--- src/rtl/memory_bank_arbiter_pkg.sv ---
// Shared encodings for the two-port memory bank arbiter: FSM states, port ids
// and the width of the access-latency counter.
package mem_arb_pkg;

    typedef enum logic [1:0] {
        IDLE   = 2'd0,
        ACCESS = 2'd1,
        RESP   = 2'd2
    } state_t;

    localparam logic PORT0 = 1'b0;
    localparam logic PORT1 = 1'b1;

    // Wide enough for MEM_LATENCY-1 with MEM_LATENCY up to 15.
    localparam int COUNT_W = 4;

endpackage

--- src/rtl/memory_bank_arbiter_rr_pick2.sv ---
// Combinational two-way request picker. With MEM_ARB_FIXED_PRIO_EN defined,
// port 0 wins every tie; otherwise ties go to the port named by prio.
module rr_pick2
    import mem_arb_pkg::*;
(
    input  logic req0,
    input  logic req1,
    input  logic prio,
    output logic winner,
    output logic valid
);

    assign valid = req0 | req1;

`ifdef MEM_ARB_FIXED_PRIO_EN
    logic unused_prio;
    assign unused_prio = prio;
    assign winner      = req0 ? PORT0 : PORT1;
`else
    always_comb begin
        winner = PORT0;
        if (req0 && req1) begin
            winner = prio;
        end else if (req1) begin
            winner = PORT1;
        end
    end
`endif

endmodule

--- src/rtl/memory_bank_arbiter.sv ---
// Two-port round-robin arbiter for one single-port memory bank; each grant holds
// the bank MEM_LATENCY cycles then acks. Define MEM_ARB_FIXED_PRIO_EN for fixed priority.
module memory_bank_arbiter
    import mem_arb_pkg::*;
#(
    parameter int LINE_LENGTH  = 8,
    parameter int ADDRESS_SIZE = 2,
    parameter int MEM_LATENCY  = 1
) (
    input  logic                    clk,
    input  logic                    reset,
    input  logic                    req0,
    input  logic                    write0,
    input  logic [ADDRESS_SIZE-1:0] addr0,
    input  logic [LINE_LENGTH-1:0]  wdata0,
    output logic                    ack0,
    input  logic                    req1,
    input  logic                    write1,
    input  logic [ADDRESS_SIZE-1:0] addr1,
    input  logic [LINE_LENGTH-1:0]  wdata1,
    output logic                    ack1,
    output logic [LINE_LENGTH-1:0]  rdata,
    output logic                    busy,
    output logic [ADDRESS_SIZE-1:0] mem_addr,
    output logic [LINE_LENGTH-1:0]  mem_data_in,
    output logic                    mem_write,
    input  logic [LINE_LENGTH-1:0]  mem_data_out
);

    localparam logic [COUNT_W-1:0] COUNT_INIT = COUNT_W'(MEM_LATENCY - 1);

    state_t                  state;
    state_t                  next_state;
    logic                    prio;
    logic [COUNT_W-1:0]      count;
    logic                    win_id;
    logic                    lat_write;
    logic [ADDRESS_SIZE-1:0] lat_addr;
    logic [LINE_LENGTH-1:0]  lat_wdata;
    logic [LINE_LENGTH-1:0]  rdata_q;
    logic                    pick_winner;
    logic                    pick_valid;

    rr_pick2 u_pick (
        .req0   (req0),
        .req1   (req1),
        .prio   (prio),
        .winner (pick_winner),
        .valid  (pick_valid)
    );

    always_ff @(posedge clk) begin
        if (reset) begin
            state <= IDLE;
        end else begin
            state <= next_state;
        end
    end

    always_comb begin
        next_state = state;
        case (state)
            IDLE:    if (pick_valid) next_state = ACCESS;
            ACCESS:  if (count == '0) next_state = RESP;
            RESP:    next_state = IDLE;
            default: next_state = IDLE;
        endcase
    end

    // Request latches, latency counter, read capture and the round-robin pointer.
    always_ff @(posedge clk) begin
        if (reset) begin
            prio      <= PORT0;
            count     <= '0;
            win_id    <= PORT0;
            lat_write <= 1'b0;
            lat_addr  <= '0;
            lat_wdata <= '0;
            rdata_q   <= '0;
        end else begin
            case (state)
                IDLE: begin
                    if (pick_valid) begin
                        win_id    <= pick_winner;
                        lat_write <= (pick_winner == PORT1) ? write1 : write0;
                        lat_addr  <= (pick_winner == PORT1) ? addr1  : addr0;
                        lat_wdata <= (pick_winner == PORT1) ? wdata1 : wdata0;
                        count     <= COUNT_INIT;
                    end
                end
                ACCESS: begin
                    if (count != '0) begin
                        count <= count - 1'b1;
                    end else begin
                        rdata_q <= mem_data_out;
                    end
                end
                RESP: begin
`ifndef MEM_ARB_FIXED_PRIO_EN
                    prio <= ~win_id;
`endif
                end
                default: ;
            endcase
        end
    end

    assign busy        = (state != IDLE);
    assign ack0        = (state == RESP) && (win_id == PORT0);
    assign ack1        = (state == RESP) && (win_id == PORT1);
    assign mem_addr    = lat_addr;
    assign mem_data_in = lat_wdata;
    // Gating with reset keeps an aborted access from writing the bank.
    assign mem_write   = (state == ACCESS) && lat_write && (count == '0) && !reset;
    assign rdata       = rdata_q;

endmodule

--- config.mk ---
export PLATFORM = ihp-sg13g2
export DESIGN_NAME = memory_bank_arbiter
export DESIGN_NICKNAME = d
export VERILOG_FILES = /design/src/rtl/memory_bank_arbiter_pkg.sv /design/src/rtl/memory_bank_arbiter_rr_pick2.sv /design/src/rtl/memory_bank_arbiter.sv
export SDC_FILE = /design/constraint.sdc
export NUM_CORES = 1
export LEC_CHECK = 0
export ABC_AREA = 1
export BUFFER_PORTS_ARGS = -buffer_cell sg13g2_buf_2
export CORE_AREA = 18 18 89 92
export DETAILED_ROUTE_END_ITERATION = 7
export DIE_AREA = 0 0 107 110
export PLACE_DENSITY = 0.83
export SETUP_SLACK_MARGIN = 0.3
export SLEW_MARGIN = 10
export SYNTH_ARGS = -nofsm -noshare
export SYNTH_HDL_FRONTEND = slang
export SYNTH_HIERARCHICAL = 1
export SYNTH_SLANG_ARGS = --single-unit
--- constraint.sdc ---
create_clock -name clk -period 1.3 [get_ports clk]
set_input_delay 0.26 -clock clk [delete_from_list [all_inputs] [get_ports clk]]
set_output_delay 0.26 -clock clk [all_outputs]
set_load 0.05 [all_outputs]
; After elaboration in Yosys (flattened, before gate mapping)
; Index checks and enable logic that the tools add are counted.
[totals]
inputBits = 34
ram_bits = 0
rom_bits = 0
mem_count = 0
reg_bits = 27
output_inout_bits = 22
latchBits = 0
word_cells = 44
[op_classes]
div_mod_pow = 0
reduce_logical = 16
add_sub_neg = 1
magnitude_cmp = 0
shift = 0
bitwise_logic = 3
multipliers = 0
eq_ne = 5
n_mux = 11
[op_table]
columns = operator, n
row1 = $mux W4, 2
row2 = $mux W8, 1
row3 = $pmux W4 S2, 1
row4 = $logic_and A1 B1 Y1, 6
row5 = $mux W2, 3
row6 = $ne A2 B2 Y1 const B, 3
row7 = $reduce_and A2 Y1, 3
row8 = $logic_not A4 Y1, 1
row9 = $pmux W2 S2, 1
row10 = $reduce_bool A2 Y1, 2
row11 = $reduce_bool A4 Y1, 1
row12 = $sub A4 B1 Y4 const B, 1
row13 = $mux W1, 3
row14 = $reduce_and A3 Y1, 1
row15 = $eq A2 B1 Y1 const B, 1
row16 = $eq A2 B2 Y1 const B, 1
row17 = $logic_not A2 Y1, 1
row18 = $not A1 Y1, 2
row19 = $logic_not A1 Y1, 1
row20 = $or A1 B1 Y1, 1

; Longest topological paths before layout
; Gate-level depths: netlist of the first run.
[depth]
ltp_word = 4
ltp_mapped = 8

; Hierarchy
; The synthesis of the first run kept the hierarchy.
[modules_own_cells]
columns = mod, n_inst, seq_area_each_um2, area_each_um2, cells_per_inst
row1 = memory_bank_arbiter, 1, 1322.7, 2335.1, 147
row2 = rr_pick2, 1, 0.0, 41.7, 4

; Worst setup path after synthesis of the first run
; Ideal clock, no wire load.
[synth_timing]
kind = register to output
from = register count[0]
to = output mem_write
required_time_ns = 1.040
path_slack_ns = 0.149
arrival_time_ns = 0.891
stages_incl_launch_ff = 7
path_buffers = 0
path_cell_list = dfrbpq_1 nor2_2 nand3_1 nor2b_2 inv_4 nor2_2 and2_1
[synth_between]
elab_chain_cells = 3
[synth_rtl]
columns = element, line
row1 = "start, declared", memory_bank_arbiter.sv:35  ; logic [COUNT_W-1:0] count;
row2 = "start signal, assigned", memory_bank_arbiter.sv:93  ; count <= count - 1'b1;
row3 = $logic_not A4 Y1, memory_bank_arbiter.sv:114  ; assign mem_write = (state == ACCESS) && lat_write && (count == '0) && !reset;
row4 = $logic_and A1 B1 Y1 (2 in a row), memory_bank_arbiter.sv:114
row5 = "end, declared", memory_bank_arbiter.sv:26  ; output logic mem_write,
; Every way passes these cells.

; Final worst setup path of the first run
; Same ends and word-level chain as after synthesis.

==> results of run 1 <==
power by group:
group	switching, mW	internal, mW
sequential	0.0584	1.32
combinational	0.516	0.293
clock	0.166	0.145
area by class of cell:
cell class | count | area (sq um) | share of cell area, %
timing repair buffer | 83 | 764 | 21.9
tie | 27 | 196 | 5.61
sequential | 27 | 1330 | 38.0
clock buffer | 5 | 72.6 | 2.08
clock inverter | 1 | 5.44 | 0.156
inverter | 11 | 78.0 | 2.23
multi-input combinational | 106 | 1050 | 30.0
layout by cell type (no fill, tap or decap), drive strengths merged:
cell type | synthesis | final
o21ai | 14 | 14
nor2b | 15 | 15
dfrbpq | 27 | 27
tiehi | 1 | 27
buf | 6 | 88
nand2 | 10 | 10
nor2 | 21 | 21
a21oi | 28 | 28
and2 | 1 | 1
inv | 11 | 12
nand3 | 2 | 2
nor3 | 12 | 12
nand2b | 3 | 3
kinds of logic after synthesis:
kind of cell,count (synthesis),synth area share (%)
DFF,27,55.6
AOI/OAI and AO/OA,42,16.3
and+or+nand+nor,64,22.8
buffers and inverters,17,4.96
other,1,0.305
stage by stage:
step	setup slack, ns	power [mW]	hold WS, ns	utilization, %
final	0.0357	2.50	0.246	68.9
after CTS	0.0906	2.43	0.229	67.0
after detailed placement	0.165	2.03	0.275	61.4
after global routing	-0.0380	2.62	0.241	68.9
after global placement	0.208	2.00	0.269	61.4
after floorplan	0.193	1.82	0.259	-
layer usage:
metal	global-route usage (%)	routed length [microns]	up-vias
Metal1	-	-	715
Metal2	18.4	3350	581
Metal3	9.19	2120	41
Metal4	0	264	0
Metal5	0	0	-
path summary, 6_finish.rpt:
path / from / endpoint
setup / recovery: count[0] / mem_write
hold / removal: reset / state[0]
setup reg to reg: count[0] / rdata[2]
hold reg to reg: count[3] / count[3]
timing repair:
item / CTS / global route
gates resized for setup: 26 / 15
pin swaps: 10 / 4
setup endpoints to repair: 11 / 21
setup buffers: 11 / 6
state kept, by name, indices dropped and copies added, names as in the netlist:
register     count
rdata            8
lat_write        1
mem_data_in      8
win_id           1
prio             1
mem_addr         2
count            4
state            2
worst max-delay path, stage by stage, from the launching register on:
cell,delay [ns]
dfrbpq_2,0.20
nor2_2,0.08
nand3_1,0.15
nor2b_2,0.11
inv_4,0.04
nor2_2,0.05
and2_2,0.11
buf_8,0.09
==> summary.md, run 1 <==
| Metric | Value |
|---|---|
| Status | finished clean |
| Die W | 107 microns |
| WP data required | 1.04 ns |
| R2r setup slk | 0.06 ns |
| Most frequently used flop master after synthesis | dfrbpq_1 |
| Placement Rows | 19 |
| Mapped Cells | 151 |
| Final Slew Violations | 0 |
| Remaining global-route overflow | 0 |
| Final Non-Filler Cells | 260 |
| Post-CTS Hold Fix Bufs | 0 |
| Worst Tran Pin Value | 0.234 ns |
| Dominant cells by area after synthesis | dfrbpq_1 (56%), a21oi_1 (10%), nor2_1 (5.5%), o21ai_1 (5.3%), nor2b_1 (5.0%) |
| Initial antenna violation count | 0 |
| Die height | 110 microns |
| Antenna-violating nets left | 0 |
| Vias per inst | 5.14 |
| HPWL after detailed placement | 4220 microns |
| Synth area leader | dfrbpq_1 |
| Die area | 0.0118 sq mm |
| Post-synth cell types | 19 |
| # clock sinks | 27 |
| # diodes | 0 |
| Nets@finish | 295 |
| Io pins | 56 |
| Total GRT Usage | 6.68% |
| Power Dens Cells | 715 mW/mm^2 |
| Setup CP Type | reg -> out |
| Worst-path clk slew | 0.05 ns |
| Port bufs | 55 |
| Min-Delay Path Depth | 2 |
| Final instance area | 0.00349 sq mm |
| Critical Path AT | 1.00 ns |
| Drt pass-1 iters | 4 |
| Leak Pwr | 120 nW |
| CTS max path bufs | 2 |
| Initial DRC count | 97 |
| Worst-Skew Late Latency | 0.19 ns |
| Final setup TNS | 0 ns |
| CP max FO | 2 |
| Crit end category | primary output |
| Peak VDD IR | 5.18 mV |
| H-tree depth | 2 |
| Gpl congestion | 0.531 |
| Max-cap violations | 0 |
| DRC viols | 0 |
| Post-synth top area share | 55.6% |
| CTS root buffer | buf_4 |
| Final min period | 1.26 ns |
| Tap Count | 0 |
| Final-report hold violation count | 0 |
| Fin crit share | 97.3% |
| Final setup viols | 0 |
| Crit start category | flip-flop |
| Reg2Reg Depth | 11 |
| Initial Util | 46.9% |
| Avg Synthesized Cell Area | 15.7 sq um |
| Dpl cells | 237 |
| Layout cell share with drive strength beyond 1 | 40.8% |
| Hold Crit Class | in -> reg |
| Core box area | 0.00507 sq mm |
| Global-route wire length before repair | 8430 microns |
| Sequential area share after synthesis | 55.6% |
| Vias in the first global route | 1331 |
| Most frequent cells after synthesis | a21oi_1 (27), dfrbpq_1 (27), nor2_1 (18) |
| Area growth syn-to-layout | 46.9% |
| WL final | 5740 microns |
| Synthesis Warnings | 4 |
| Synthesized area | 0.00238 sq mm |
| Fillers | 255 |
| Post-DR wirelength/cell | 22.1 microns |
| RSZ-0062 raised after global routing | true |
| Max-fanout violation count | 0 |
| Clk_skew | 0.00509 ns |
| Largest net degree at the start of global routing | 9 |
| TritonCTS clock tree | done |
| Clock buffer count from CTS | 5 |
| Fmax | 791 MHz |
| Dpl cell area | 0.00311 sq mm |
| Max_slew headroom | 90.7% |
| Total number of vias | 1337 |
| Flops & latches, synth | 27 |
Power figures use the tool's default switching activity.
==> run 2, diff against run 1 <==
--- a/config.mk
+++ b/config.mk
@@ -8,8 +8,8 @@
 export ABC_AREA = 1
 export BUFFER_PORTS_ARGS = -buffer_cell sg13g2_buf_2
-export CORE_AREA = 18 18 89 92
+export CORE_AREA = 18 18 86 89
 export DETAILED_ROUTE_END_ITERATION = 7
-export DIE_AREA = 0 0 107 110
-export PLACE_DENSITY = 0.83
+export DIE_AREA = 0 0 104 107
+export PLACE_DENSITY = 0.89
 export SETUP_SLACK_MARGIN = 0.3
 export SLEW_MARGIN = 10
==> constraint.sdc (replaced) <==
create_clock -name clk -period 1.6 [get_ports clk]
set_input_delay 0.08 -clock clk [delete_from_list [all_inputs] [get_ports clk]]
set_output_delay 0.08 -clock clk [all_outputs]
set_load 0.05 [all_outputs]
==> summary.md, run 2 (synthesized netlist as in run 1, its figures left out) <==
| Metric | Value |
|---|---|
| Core box area | 0.00460 sq mm |
| Register Area | 0.00132 sq mm |
| Final setup TNS | 0 ns |
| Leak Pwr | 105 nW |
| FF-to-FF Start | count[1] |
| WHS Endpoint | rdata[7] |
| Layout cell share with drive strength beyond 1 | 28.3% |
| Combinational fraction of design power | 28.4% |
| Fin crit share | 73.0% |
| # diodes | 0 |
| Tap Count | 0 |
| Clock power share | 10.8% |
| Max-cap violations | 0 |
| HPWL after detailed placement | 4030 microns |
| Crit end category | primary output |
| WL final | 4760 microns |
| Post-CTS Hold Fix Bufs | 0 |
| Reg2Reg Depth | 7 |
| Clock buffer count from CTS | 5 |
| Antenna-violating nets left | 0 |
| Crit start category | flip-flop |
| Gpl congestion | 0.538 |
| Most common cell after layout, fill and taps aside | buf_2 |
| Fillers | 246 |
| Placement Rows | 18 |
| Area growth syn-to-layout | 33.1% |
| DR WL Metal4 | 24 microns |
| CP max FO | 4 |
| Worst-Skew Late Latency | 0.20 ns |
| Pint | 1.30 mW |
| Hold_sp | reset |
| Die W | 104 microns |
| Switching Share | 28.7% |
| Fin Hold WS | 0.0256 ns |
| Final Slew Violations | 0 |
| Worst-path clk slew | 0.07 ns |
| Setup CP Type | reg -> out |
| Clk_skew | 0.00845 ns |
| Nets@finish | 279 |
| DRC viols | 0 |
| Worst slack, placed | 0.509 ns |
| Total GRT Usage | 6.21% |
| Vias in the first global route | 1219 |
| Most frequent cells in the layout | buf_2 (59), a21oi_1 (27), dfrbpq_1 (27), tiehi (27), nor2_1 (18) |
| Final min period | 1.17 ns |
| Multi-input logic area | 929 sq um |
| Hold Crit Class | in -> reg |
| DRT Metal2 WL | 2660 microns |
| Worst Tran Pin Value | 0.176 ns |
| Global-route wire length before repair | 7500 microns |
| Final worst slack | 0.432 ns |
| Die area | 0.0111 sq mm |
| # clock sinks | 27 |
| Remaining global-route overflow | 0 |
| Min-Delay Path Depth | 2 |
| Peak VDD IR | 2.97 mV |
| Io pins | 56 |
| Metal3 Wirelength | 2070 microns |
| Vias per inst | 4.93 |
| Fmax | 856 MHz |
| Sequential share of power | 60.8% |
| Sw Pwr | 522 uW |
| Initial DRC count | 67 |
| Largest net degree at the start of global routing | 9 |
| Total number of vias | 1204 |
| R2r setup slk | 0.47 ns |
| RSZ-0062 raised after global routing | false |
| Port bufs | 55 |
| Post-DR wirelength/cell | 19.5 microns |
| TritonCTS clock tree | done |
| CTS max path bufs | 2 |
| Die height | 107 microns |
| Initial antenna violation count | 0 |
| Final setup viols | 0 |
| Final Non-Filler Cells | 244 |
| Fin util | 68.7% |
| Drt pass-1 iters | 4 |
| Status | finished clean |
| R2R Path End | rdata[0] |
| Dpl cells | 237 |
| H-tree depth | 2 |
| Max_slew headroom | 93.0% |
| Power Dens Cells | 575 mW/mm^2 |
| CTS root buffer | buf_2 |
| Initial Util | 51.6% |
| Final-report hold violation count | 0 |
| WP data required | 1.52 ns |
| Critical Path AT | 1.09 ns |
| Max-fanout violation count | 0 |
run 2: cell count changes in the layout (fill, tap and decap cells not counted), sizes merged:
cell,previous run,this run
buf,88,72
run 2: routing by layer:
metal	part of all wire [%]	global-route usage (%)
Metal2	56	16.4
Metal3	44	9.45
Metal4	0.50	0
Metal5	0	0
run 2: how the worst max path moves through the flow:
stage | cells past startpoint | slack [ns] | start | endpoint
after floorplan | 6 | 0.54 | state[0] | mem_addr[0]
after global placement | 6 | 0.56 | count[1] | rdata[0]
after detailed placement | 7 | 0.51 | state[1] | mem_data_in[2]
after CTS | 7 | 0.35 | count[1] | mem_write
after global routing | 7 | 0.30 | count[1] | mem_write
final | 7 | 0.43 | count[1] | mem_write
run 2: layout make-up:
| cell class | instances | share of cell area (%) |
|---|---|---|
| Sequential cell | 27 | 41.8 |
| Tie cell | 27 | 6.20 |
| Clock inverter | 1 | 0.172 |
| Inverter | 11 | 2.29 |
| Multi-Input combinational cell | 106 | 29.4 |
| Clock buffer | 5 | 1.43 |
| Timing Repair Buffer | 67 | 18.7 |
run 2: worst max-delay path, stage by stage, from the launching register on:
cell      delay, ns
dfrbpq_1       0.22
nor2_2         0.09
nand3_1        0.15
nor2b_2        0.11
inv_4          0.04
nor2_2         0.06
and2_1         0.10
buf_4          0.12
run 2: power groups by stage:
stage | Sequential, mW | Combinational, mW | Clock [mW]
after floorplan | 1.25 | 0.225 | 0
after global placement | 1.12 | 0.504 | 0
after detailed placement | 1.13 | 0.515 | 0
after CTS | 1.11 | 0.516 | 0.200
after global routing | 1.11 | 0.566 | 0.232
final | 1.10 | 0.516 | 0.197
run 2: through the flow:
step                area (sq um)  power (mW)
global placement            3100        1.63
floorplan                   2570        1.48
global route                3160        1.91
finish                      3160        1.82
CTS                         3150        1.82
detailed placement          3100        1.64
run 2: what timing repair did:
action | 4_1_cts | 5_1_grt
resized for setup | 0 | 1
setup buffers | 0 | 1
endpoints found under the hold margin | 0 | 0
endpoints found under the setup margin | 0 | 1
==> run 3, diff against run 2 <==
ABC_AREA = 0   (was 1)
CORE_AREA = 18 18 92 95   (was 18 18 86 89)
DIE_AREA = 0 0 110 113   (was 0 0 104 107)
PLACE_DENSITY = 0.83   (was 0.89)
clock period = 1.1 ns   (was 1.6 ns; I/O delays follow)
==> summary.md, run 3 <==
| Metric | Value |
|---|---|
| # clock sinks | 27 |
| Nets@finish | 310 |
| Final setup TNS | 0 ns |
| Worst-path cell chain | or3_1 -> nor3_2 -> buf_1 -> buf_1 -> buf_1 -> buf_1 -> buf_1 -> and2_1 |
| Most frequent cells in the layout | buf_2 (57), buf_1 (34), tiehi (27) |
| Max-fanout violation count | 0 |
| Fin crit share | 93.2% |
| Drt pass-1 iters | 4 |
| TritonCTS clock tree | done |
| Dpl cell area | 0.00344 sq mm |
| # diodes | 0 |
| Simple-Gate Fraction of Synth Area | 24.5% |
| Total number of vias | 1475 |
| Critical path buffers and inverters | 5 |
| Fmax | 976 MHz |
| HPWL after detailed placement | 4310 microns |
| Avg Synthesized Cell Area | 17.4 sq um |
| Final Slew Violations | 0 |
| WL final | 6240 microns |
| Synth area leader | dfrbpq_1 |
| Die height | 113 microns |
| Max_slew headroom | 90.6% |
| Initial antenna violation count | 0 |
| Reg2Reg Depth | 8 |
| WP data required | 1.17 ns |
| Final min period | 1.03 ns |
| Post-DR wirelength/cell | 22.6 microns |
| Port bufs | 55 |
| Io pins | 56 |
| Vias in the first global route | 1439 |
| Register Area | 0.00133 sq mm |
| Final worst slack | 0.0749 ns |
| Core box area | 0.00555 sq mm |
| FF-to-FF Start | count[2] |
| Worst slack, placed | 0.134 ns |
| Crit start category | flip-flop |
| Crit end category | flip-flop |
| Final setup viols | 0 |
| Global-route wire length before repair | 9510 microns |
| Count leader, synth | dfrbpq_1 |
| Tap Count | 0 |
| Gpl congestion | 0.561 |
| Total GRT Usage | 6.97% |
| Max stage delay on crit path | 0.19 ns |
| R2R Path End | state[1] |
| Share of synthesized area spent on multiplexers | 13.0% |
| Most common cell after layout, fill and taps aside | buf_2 |
| Clock buffer count from CTS | 5 |
| Compound-Gate Fraction of Synth Area | 7.26% |
| Largest net degree at the start of global routing | 9 |
| Layout cell share with drive strength beyond 1 | 35.9% |
| Area growth syn-to-layout | 49.5% |
| Remaining global-route overflow | 0 |
| Slowest CP cell | dfrbpq_2 |
| CP most frequent cell | buf_1 |
| Status | finished clean |
| H-tree depth | 2 |
| Die W | 110 microns |
| Post-synth cell types | 27 |
| Most frequent cells after synthesis | dfrbpq_1 (27), nor3_1 (22), nor2b_1 (20) |
| Placement Rows | 20 |
| Power Dens Cells | 619 mW/mm^2 |
| Synthesized area | 0.00265 sq mm |
| Peak VDD IR | 3.85 mV |
| Final-report hold violation count | 0 |
| Initial Util | 47.7% |
| CP max FO | 3 |
| Most frequently used flop master after synthesis | dfrbpq_1 |
| Worst-Skew Late Latency | 0.20 ns |
| Fillers | 240 |
| Vias per inst | 5.34 |
| Post-CTS Hold Fix Bufs | 0 |
| Final instance area | 0.00396 sq mm |
| Sequential area share after synthesis | 49.9% |
| CTS root buffer | buf_4 |
| CTS max path bufs | 2 |
| Largest family of logic cells by synthesized area | simple AND/OR/NAND/NOR gates |
| Leak Pwr | 131 nW |
| Fin Hold WS | 0.114 ns |
| Multi-input logic area | 0.00127 sq mm |
| Clk_skew | 0.00629 ns |
| Critical Path AT | 1.10 ns |
| Mapped Cells | 152 |
| Dominant cells by area after synthesis | dfrbpq_1 (50%), mux2_1 (13%), nor3_1 (7.5%), nor2b_1 (6.8%), a21oi_1 (4.8%) |
| Initial DRC count | 92 |
| Worst setup startpoint | count[2] |
| RSZ-0062 raised after global routing | true |
| DRC viols | 0 |
| Worst Tran Pin Value | 0.235 ns |
| Xor-xnor portion of the synthesized cell area | 0% |
| CP delay by family, top | simple AND/OR/NAND/NOR gates |
| Critical Path Stages | 8 |
| Setup CP Type | reg -> reg |
| Antenna-violating nets left | 0 |
| Flops & latches, synth | 27 |
| Die area | 0.0124 sq mm |
| CP Capture Point | state[1] |
| Post-synth top area share | 49.9% |
| Synthesis Warnings | 4 |
| Worst-path clk slew | 0.05 ns |
| R2r setup slk | 0.07 ns |
| Hold Crit Class | in -> reg |
| Max-cap violations | 0 |
-- run 3: metrics by stage --
stage / utilization (%) / std cells / power (mW)
3_3_place_gp: 61.9 / 238 / 1.95
5_1_grt: 71.3 / 276 / 2.54
3_5_place_dp: 61.9 / 238 / 1.95
6_report: 71.3 / 276 / 2.45
2_1_floorplan: - / 178 / 1.82
4_1_cts: 69.8 / 268 / 2.43
-- run 3: layout make-up --
type	count	share of cell area, %
clock inverter	1	0.137
clock buffer	6	2.02
multi-input combinational	108	32.2
timing repair buffer	102	26.2
tie	27	4.95
sequential	27	33.7
inverter	5	0.825
-- run 3: kinds of logic after synthesis --
| group | count (synthesis) |
|---|---|
| AO/OA/AOI/OAI | 20 |
| buffers and inverters | 16 |
| flip-flops | 27 |
| multiplexers | 19 |
| other | 1 |
| AND/OR/NAND/NOR | 69 |
-- run 3: worst min-delay path, stage by stage --
cell     delay, ns
buf_2         0.06
nor2b_1       0.07
mux2_1        0.10
-- run 3: worst min path at each step --
stage,from,end,slack (ns),cells after the start
after global routing,mem_data_out[3],rdata[3],0.11,3
after global placement,mem_data_in[5],mem_data_in[5],0.28,2
after floorplan,mem_data_out[0],rdata[0],0.25,2
final,mem_data_out[3],rdata[3],0.11,3
after CTS,mem_data_out[3],rdata[3],0.11,3
after detailed placement,mem_data_in[7],mem_data_in[7],0.29,2
-- run 3: timing repair --
item,in CTS,in global routing
setup endpoints to repair,28,29
gates resized for setup,27,6
setup buffers,23,8
pin swaps,7,5
-- run 3: per-layer routing --
layer | up-vias | part of all wire [%] | global-route usage, % | routed length, microns
Metal4 | 2 | 5.1 | 0 | 319
Metal5 | - | 0.064 | 0 | 4
Metal2 | 640 | 60 | 21.1 | 3720
Metal1 | 768 | - | - | -
Metal3 | 65 | 35 | 8.75 | 2190
-- run 3: where the power goes --
group	switching, mW	total, mW	internal (mW)
registers	0.0275	1.46	1.43
logic	0.324	0.608	0.284
clock network	0.205	0.386	0.181
total	0.556	2.45	1.89
